<file path="src/rtl/slurm16_mem_defs_pkg.sv">
// Shared definitions for the slurm16 data-memory access stage.
// Latency: none (types and constants only).
// Backpressure: not applicable.
package slurm16_mem_defs;

  // Access FSM: IDLE issues straight from stage 3, WAIT replays the held request.
  typedef enum logic {
    IDLE = 1'b0,
    WAIT = 1'b1
  } mem_state_e;

  // Little-endian byte-lane masks.
  localparam logic [1:0] MASK_NONE = 2'b00;
  localparam logic [1:0] MASK_LO   = 2'b01;
  localparam logic [1:0] MASK_HI   = 2'b10;
  localparam logic [1:0] MASK_WORD = 2'b11;

endpackage

</file>
<file path="src/rtl/slurm16_mem_lane_steer.sv">
// Lane steering: byte address/size/store data -> word address, lane mask, write data.
// Latency: combinational.
// Backpressure: none; pure function of its inputs.
module slurm16_mem_lane_steer #(
  parameter int BITS         = 16,
  parameter int ADDRESS_BITS = 16
) (
  input  logic                    req_byte,
  input  logic [ADDRESS_BITS-1:0] req_address,
  input  logic [BITS-1:0]         req_store_data,
  output logic [ADDRESS_BITS-2:0] steer_addr,
  output logic [1:0]              steer_mask,
  output logic [BITS-1:0]         steer_wdata,
  output logic                    misaligned_comb
);
  import slurm16_mem_defs::*;

  // Word address drops bit 0; byte accesses pick a lane and replicate the byte.
  always_comb begin
    steer_addr      = req_address[ADDRESS_BITS-1:1];
    steer_mask      = MASK_WORD;
    steer_wdata     = req_store_data;
    misaligned_comb = 1'b0;
    if (req_byte) begin
      steer_mask  = req_address[0] ? MASK_HI : MASK_LO;
      steer_wdata = {(BITS/8){req_store_data[7:0]}};
    end else begin
      misaligned_comb = req_address[0];
    end
  end

endmodule

</file>
<file path="src/rtl/slurm16_cpu_memory_stage.sv">
// Stage-3 data-memory access: issues load/store on a valid/ready bus, aligns results to stage 4.
// Latency: request accepted in cycle N -> memory_in / mask at writeback in cycle N+1.
// Backpressure: stall asserted while an issued request is not yet accepted; request held stable.
module slurm16_cpu_memory_stage #(
  parameter int BITS         = 16,
  parameter int ADDRESS_BITS = 16
) (
  input  logic                    CLK,
  input  logic                    RST,
  input  logic                    req_valid,
  input  logic                    req_store,
  input  logic                    req_byte,
  input  logic                    req_bank,
  input  logic [ADDRESS_BITS-1:0] req_address,
  input  logic [BITS-1:0]         req_store_data,
  input  logic                    flush,
  output logic                    stall,
  output logic                    bus_valid,
  input  logic                    bus_ready,
  output logic                    bus_wr,
  output logic                    bus_bank,
  output logic [ADDRESS_BITS-2:0] bus_addr,
  output logic [1:0]              bus_wr_mask,
  output logic [BITS-1:0]         bus_wdata,
  input  logic [BITS-1:0]         bus_rdata,
  output logic [BITS-1:0]         memory_in,
  output logic [1:0]              memory_wr_mask_delayed,
  output logic                    misaligned
);
  import slurm16_mem_defs::*;

  logic [ADDRESS_BITS-2:0] steer_addr;
  logic [1:0]              steer_mask;
  logic [BITS-1:0]         steer_wdata;
  logic                    steer_misaligned;

  mem_state_e              state_q, state_d;
  logic                    hold_wr_q, hold_wr_d;
  logic                    hold_bank_q, hold_bank_d;
  logic                    hold_mis_q, hold_mis_d;
  logic [ADDRESS_BITS-2:0] hold_addr_q, hold_addr_d;
  logic [1:0]              hold_mask_q, hold_mask_d;
  logic [BITS-1:0]         hold_wdata_q, hold_wdata_d;
  logic                    resp_q, resp_d;
  logic [1:0]              mask_dly_q, mask_dly_d;
  logic                    mis_q, mis_d;
  logic [BITS-1:0]         rdata_q, rdata_d;

  logic                    cur_mis;
  logic                    accept;

  slurm16_mem_lane_steer #(
    .BITS         (BITS),
    .ADDRESS_BITS (ADDRESS_BITS)
  ) u_lane_steer (
    .req_byte        (req_byte),
    .req_address     (req_address),
    .req_store_data  (req_store_data),
    .steer_addr      (steer_addr),
    .steer_mask      (steer_mask),
    .steer_wdata     (steer_wdata),
    .misaligned_comb (steer_misaligned)
  );

  // Bus drive: held request in WAIT, live stage-3 request in IDLE (quiet while in reset or flushed).
  always_comb begin
    bus_valid   = 1'b0;
    bus_wr      = 1'b0;
    bus_bank    = 1'b0;
    bus_addr    = '0;
    bus_wr_mask = MASK_NONE;
    bus_wdata   = '0;
    cur_mis     = 1'b0;
    if (state_q == WAIT) begin
      bus_valid   = 1'b1;
      bus_wr      = hold_wr_q;
      bus_bank    = hold_bank_q;
      bus_addr    = hold_addr_q;
      bus_wr_mask = hold_mask_q;
      bus_wdata   = hold_wdata_q;
      cur_mis     = hold_mis_q;
    end else if (req_valid && !flush && !RST) begin
      bus_valid   = 1'b1;
      bus_wr      = req_store;
      bus_bank    = req_bank;
      bus_addr    = steer_addr;
      bus_wr_mask = steer_mask;
      bus_wdata   = steer_wdata;
      cur_mis     = steer_misaligned;
    end
    accept = bus_valid && bus_ready;
    stall  = bus_valid && !bus_ready;
  end

  // Next state: capture a refused IDLE request, release on acceptance, stage the response.
  always_comb begin
    state_d      = state_q;
    hold_wr_d    = hold_wr_q;
    hold_bank_d  = hold_bank_q;
    hold_mis_d   = hold_mis_q;
    hold_addr_d  = hold_addr_q;
    hold_mask_d  = hold_mask_q;
    hold_wdata_d = hold_wdata_q;
    if (state_q == IDLE) begin
      if (bus_valid && !bus_ready) begin
        state_d      = WAIT;
        hold_wr_d    = bus_wr;
        hold_bank_d  = bus_bank;
        hold_mis_d   = cur_mis;
        hold_addr_d  = bus_addr;
        hold_mask_d  = bus_wr_mask;
        hold_wdata_d = bus_wdata;
      end
    end else if (bus_ready) begin
      state_d = IDLE;
    end
    resp_d     = accept;
    mask_dly_d = (accept && !bus_wr) ? bus_wr_mask : MASK_NONE;
    mis_d      = accept && cur_mis;
    rdata_d    = resp_q ? bus_rdata : rdata_q;
  end

  // Read data is forwarded live during the response cycle and held afterwards.
  assign memory_in              = resp_q ? bus_rdata : rdata_q;
  assign memory_wr_mask_delayed = mask_dly_q;
  assign misaligned             = mis_q;

  // All stage state, cleared asynchronously so a reset in WAIT drops the bus at once.
  always_ff @(posedge CLK or posedge RST) begin
    if (RST) begin
      state_q      <= IDLE;
      hold_wr_q    <= 1'b0;
      hold_bank_q  <= 1'b0;
      hold_mis_q   <= 1'b0;
      hold_addr_q  <= '0;
      hold_mask_q  <= MASK_NONE;
      hold_wdata_q <= '0;
      resp_q       <= 1'b0;
      mask_dly_q   <= MASK_NONE;
      mis_q        <= 1'b0;
      rdata_q      <= '0;
    end else begin
      state_q      <= state_d;
      hold_wr_q    <= hold_wr_d;
      hold_bank_q  <= hold_bank_d;
      hold_mis_q   <= hold_mis_d;
      hold_addr_q  <= hold_addr_d;
      hold_mask_q  <= hold_mask_d;
      hold_wdata_q <= hold_wdata_d;
      resp_q       <= resp_d;
      mask_dly_q   <= mask_dly_d;
      mis_q        <= mis_d;
      rdata_q      <= rdata_d;
    end
  end

endmodule

</file>
<file path="config.mk">
export PLATFORM = asap7
export DESIGN_NAME = slurm16_cpu_memory_stage
export DESIGN_NICKNAME = d
export VERILOG_FILES = /design/src/rtl/slurm16_mem_defs_pkg.sv /design/src/rtl/slurm16_mem_lane_steer.sv /design/src/rtl/slurm16_cpu_memory_stage.sv
export SDC_FILE = /design/constraint.sdc
export NUM_CORES = 1
export LEC_CHECK = 0
export BUFFER_PORTS_ARGS = -buffer_cell BUFx2_ASAP7_75t_R
export CAP_MARGIN = 5
export CORE_ASPECT_RATIO = 1.25
export CORE_MARGIN = 2
export CORE_UTILIZATION = 37
export CORNER = BC
export CTS_CLUSTER_DIAMETER = 25
export DETAILED_ROUTE_END_ITERATION = 8
export REMOVE_ABC_BUFFERS = 1
export SKIP_LAST_GASP = 1
export SLEW_MARGIN = 20
export SYNTH_ARGS = -nofsm -noshare
export SYNTH_HDL_FRONTEND = slang
export SYNTH_HIERARCHICAL = 1
export SYNTH_MINIMUM_KEEP_SIZE = 0
export SYNTH_SLANG_ARGS = --single-unit
</file>
<file path="constraint.sdc">
# times in ps, capacitances in fF
create_clock -name CLK -period 190 [get_ports CLK]
set_input_delay 28.5 -clock CLK [delete_from_list [all_inputs] [get_ports CLK]]
set_output_delay 28.5 -clock CLK [all_outputs]
set_load 2 [all_outputs]
</file>
==> results of run 1 <==
where the power goes:
group	switching [uW]	leakage, uW	internal, uW
registers	72.3	0.00653	512
logic	222	0.0277	234
clock network	163	0.00154	239
what timing repair did:
item,CTS,global route
gates resized for setup,34,59
hold endpoints to repair,16,0
setup buffers,9,13
endpoints found under the setup margin,53,86
pin swaps,10,32
hold buffers,16,0
gates cloned,7,3
worst max-delay path, stage by stage, from the launching register on:
cell         delay (ps)
DFFASRHQNx1          51
BUFx3                22
AND2x6               19
AO32x2               29
BUFx3                15
synthesized netlist by cell type:
cell and number:
BUFx12f 1, INVx2 1, TIEHIx1 1, BUFx3 3, OA211x2 2, NOR2x2 1
AND2x2 5, OA21x2 1, INVx1 77, AND3x1 1, AO32x1 33, AND4x2 2
OR2x2 2, AO21x1 2, BUFx6f 10, AO32x2 2, AO21x2 8, INVx3 1
BUFx2 39, NAND2x1 18, AND2x4 9, OAI21x1 51, DFFASRHQNx1 57, OR4x1 36
state kept, by name, indices dropped and copies added (netlist names):
name / cells
hold_addr_q: 15
hold_bank_q: 1
hold_mask_q: 2
hold_mis_q: 1
hold_wdata_q: 16
hold_wr_q: 1
memory_wr_mask_delayed: 2
misaligned: 1
rdata_q: 16
resp_q: 1
state_q: 1
metrics by stage:
stage / setup WS (ps) / utilization
floorplan: -64.0 / -
global placement: 6.36 / 0.453
detailed placement: 3.71 / 0.453
CTS: -20.2 / 0.495
global route: -25.5 / 0.520
finish: -20.3 / 0.520
logic make-up (layout without fill, tap and decap cells):
kind of cell,after synthesis,after routing,share of synthesized area
AOI/OAI and AO/OA,99,99,0.232
buffers and inverters,132,258,0.170
other,1,57,0.000893
and+or+nand+nor,74,80,0.156
DFF,57,57,0.441
worst paths after layout:
kind,start,to,slack [ps],depth (start not counted)
setup / recovery,state_q,bus_wr_mask[0],-20,4
hold / removal,req_address[9],hold_addr_q[8],3,4
setup reg to reg,state_q,hold_addr_q[10],5,6
hold reg to reg,rdata_q[13],rdata_q[13],37,1
max in group asynchronous,RST,memory_wr_mask_delayed[0],152,3
min in group asynchronous,RST,hold_addr_q[5],6,3
cell type report:
class,count,area share
Tap cell,94,0.0407
Timing Repair Buffer,163,0.211
Inverter,79,0.0522
Clock buffer,15,0.0277
Tie cell,57,0.0370
Sequential cell,57,0.321
Multi-Input combinational cell,179,0.310
Clock inverter,1,0.00108
layer usage:
metal,GRT usage,share of wire,vias up
M1,-,-,1522
M2,0.139,0.36,2248
M3,0.131,0.49,291
M4,0.0263,0.10,58
M5,0.0258,0.047,0
M6,0,0,0
M7,0,0,-
==> reports/qor.csv, run 1 <==
metric,value,unit
status,"finished, violations left",
violations,setup timing,
tightest_slew,105,ps
syn2layout_area_growth,37.5,%
powerDensity,21400,nW/um^2
grt_first_pass_wirelength,2.04,mm
fp.coreArea,130,um^2
yosysTopAreaCellShare,0.441,
leakage,0.0358,uW
first_global_vias,3699,
yosysTopAreaCell,DFFASRHQNx1,
cp.arrival,182,ps
finalSetupViolations,43,
netlist_instances,363,
cts_buffers,9,
clk_latency,45,ps
final_cell_area,67.4,um^2
clock-sinks,57,
die_h,16.9,um
m4_length,144,um
required,162,ps
dp_cells,581,
drt-m2-wl,500,um
antenna_cells,0,
antenna_left,0,
grt.total_usage,0.0660,
clkSlewWorstSetupHoldPaths,15,ps
htree_num_levels,3,
final-hold-violation-count,0,
firstDrtPassIters,4,
hold_class,in -> reg,
ys_ff_latch,57,
critPathMaxFanout,5,
final_cell_mix,"81 x BUFx2, 76 x INVx1, 65 x BUFx3",
vias,4119,
rows,47,
ys_seq_area_frac,0.441,
die_x,14.3,um
wire_per_inst,2.16,um
setup_ws,-20.3,ps
die_area,241,um^2
drc_errors,0,
start_util,0.378,
multiInputGateArea,20.9,um^2
dr_wl_m3,680,um
synth_area_leaders,"DFFASRHQNx1 44%, OAI21x1 12%, AO32x1 7.9%",
maxCapViolations,0,
gp_congestion,0.541,
clockBufferDepth,2,
cts_tree,built,
finalSetupTns,-562,ps
nets,602,
n_fill_cell,693,
finalPower,1440,uW
slew_viol_final,0,
fin_skew,2.92,ps
avgSynthCellArea,0.135,um^2
crit_type,reg -> out,
rsz0062_at_grt,yes,
dpl_cell_area,58.6,um^2
peakVddDrop,7.59,mV
first_iter_violations,102,
viasPerCell,6.39,
post-dp-hpwl,897,um
layoutNonFillerInstCount,645,
grt_overflow,0,
regArea,21.6,um^2
wl,1.39,mm
fmax,4750,MHz
grt_max_degree,58,
hold_slack,2.57,ps
layout_commonest_cell,BUFx2,
drive_above_1_share,0.430,
worstSetupEndpointType,output pin,
finalCritPeriodShare,1.11,
synth_cell_types,24,
cts_root_buf,BUFx4,
ioPinCount,112,
start_kind,flop,
port_buffers,111,
slew-limit-headroom,0.673,
yosysWarnings,33,
synth.cell_area,49.0,um^2
min_period,210,ps
Power figures use the tool's default switching activity.
==> run 2, diff against run 1 <==
Settings changed: PLACE_DENSITY_LB_ADDON from default to 0.08.
==> reports/qor.csv, run 2 (synthesized netlist as in run 1, its figures left out) <==
metric,value,unit,change
finalSetupTns,-461,ps,+100 ps
grt_first_pass_wirelength,2.07,mm,+1.5%
htree_num_levels,3,,unchanged
min_period,206,ps,-4.65 ps
grt.total_usage,0.0676,,+0.00161
p_int,918,uW,-6.8%
die_x,14.3,um,unchanged
cp.arrival,177,ps,-5 ps
status,"finished, violations left",,
cts_root_buf,BUFx4,,
violations,setup timing,,
worstSetupEndpointType,output pin,,
pwr-share-clk,0.243,,-0.036
powerDensity,20600,nW/um^2,-4.0%
switching_share,0.324,,+0.00624
cts_tree,built,,
pwr-share-comb,0.327,,+0.011
start_kind,flop,,
crit_type,reg -> out,,
crit_top_cell,BUFx3,,
gr-usage-m4,0.0327,,+0.00642
peakVddDrop,6.91,mV,-9.0%
port_buffers,111,,unchanged
required,162,ps,about the same
slew_viol_final,0,,unchanged
die_h,16.9,um,unchanged
wl,1.38,mm,-0.65%
fin_skew,1.82,ps,-1.10 ps
grtUsagem2,0.145,,+0.00631
finalPower,1360,uW,-5.9%
gp_congestion,0.554,,+2.3%
slew-limit-headroom,0.681,,+0.00806
antenna_left,0,,unchanged
nets,599,,-0.50%
antenna_cells,0,,unchanged
first_iter_violations,87,,-15%
cp_slowest_stage_delay,43,ps,-7 ps
worst_r2r_endpoint,hold_addr_q[14],,
cp-startpoint,state_q,,
dpl_cell_area,58.6,um^2,-0.12%
firstDrtPassIters,3,,-1
hold_class,in -> reg,,
drive_above_1_share,0.425,,-0.00522
start_util,0.378,,unchanged
fp.coreArea,130,um^2,unchanged
cts_buffers,9,,unchanged
switchingPower,439,uW,-4.1%
leakage,0.0339,uW,-5.3%
first_global_vias,3615,,-2.3%
clkSlewWorstSetupHoldPaths,14,ps,about the same
maxCapViolations,0,,unchanged
slowest_stage,DFFASRHQNx1,,
finalSetupViolations,41,,-4.7%
crit_chain,"BUFx3, INVx4, BUFx6f, AO32x2, BUFx3",,
wire_per_inst,2.16,um,+0.13%
ff2ff_path_depth,6,,unchanged
gr-usage-m3,0.129,,-0.00198
rows,47,,unchanged
vias,4038,,-2.0%
largest_registers,"hold_wdata_q: 16 flops, rdata_q: 16 flops, hold_addr_q: 15 flops",,
clk_latency,44,ps,about the same
syn2layout_area_growth,34.7,%,
viasPerCell,6.31,,-1.2%
rsz0062_at_grt,yes,,
grt.busiest_layer,M2,,
fmax,4860,MHz,+2.3%
ioPinCount,112,,unchanged
post-dp-hpwl,876,um,-2.4%
reg2reg_from,state_q,,
final_cell_mix,"101 x BUFx2, 75 x INVx1, 57 x DFFASRHQNx1, 57 x TIEHIx1, 52 x BUFx3",,
setup_ws,-15.7,ps,+4.65 ps
grt_overflow,0,,unchanged
grt_max_degree,57,,-1.7%
clock-sinks,57,,unchanged
drc_errors,0,,unchanged
critPathMaxFanout,7,,+2
worstHoldStart,req_address[1],,
layout_commonest_cell,BUFx2,,
finalCritPeriodShare,1.08,,-0.0245
seq_power_share,0.430,,+0.025
r2r_slack,9,ps,+4 ps
crit_end,bus_wr_mask[0],,
final-hold-violation-count,0,,unchanged
tightest_slew,102,ps,-2.58 ps
die_area,241,um^2,unchanged
clockBufferDepth,2,,unchanged
final_cell_area,66.0,um^2,-2.1%
-- run 2: power by group through the flow --
stage / sequential (uW) / combinational, uW / clock [uW]
3_5_place_dp: 592 / 359 / 0
6_report: 583 / 444 / 330
3_3_place_gp: 592 / 356 / 0
5_1_grt: 589 / 469 / 349
4_1_cts: 583 / 388 / 336
2_1_floorplan: 586 / 227 / 0
-- run 2: final cells by class --
class / count / area, um^2
inverters: 79 / 3.56
repair buffers: 163 / 13.7
clock buffers: 14 / 1.49
well taps: 94 / 2.74
fillers: 721 / 63.5
flip-flops and latches: 57 / 21.6
multi-input cells: 176 / 20.4
tie cells: 57 / 2.49
-- run 2: how the worst min path moves through the flow --
stage | endpoint | cells past startpoint
4_1_cts | hold_addr_q[0] | 4
6_report | hold_addr_q[0] | 4
3_5_place_dp | hold_addr_q[7] | 2
5_1_grt | hold_addr_q[3] | 4
2_1_floorplan | misaligned | 1
3_3_place_gp | hold_addr_q[7] | 2
-- run 2: worst max-delay path, delay by kind of cell, from the launching register on --
| kind | cells | cell delay, ps |
|---|---|---|
| buf+inv | 4 | 60 |
| compound gates | 1 | 27 |
| flops | 1 | 43 |
-- run 2: what timing repair did --
action,CTS,global route
setup buffers,7,13
gates cloned,7,1
pin swaps,4,20
endpoints found under the setup margin,52,53
gates resized for setup,24,47
hold buffers,18,0
hold endpoints to repair,17,0
-- run 2: through the flow --
step	hold WS, ps	std cells	worst slack (ps)	util
finish	3.04	640	-15.7	0.510
global route	0.946	640	-23.0	0.510
CTS	1.61	626	-14.7	0.489
detailed placement	32.1	580	8.19	0.452
global placement	32.0	580	9.83	0.452
floorplan	30.8	366	-64.0	-
-- run 2: layer usage --
metal  routed length [um]  vias to the layer above  part of all wire
M1                      -                     1511                 -
M2                    528                     2227              0.38
M3                    657                      234              0.48
M4                    131                       66             0.095
M5                     65                        0             0.047
M6                      0                        0                 0
M7                      0                        -                 0
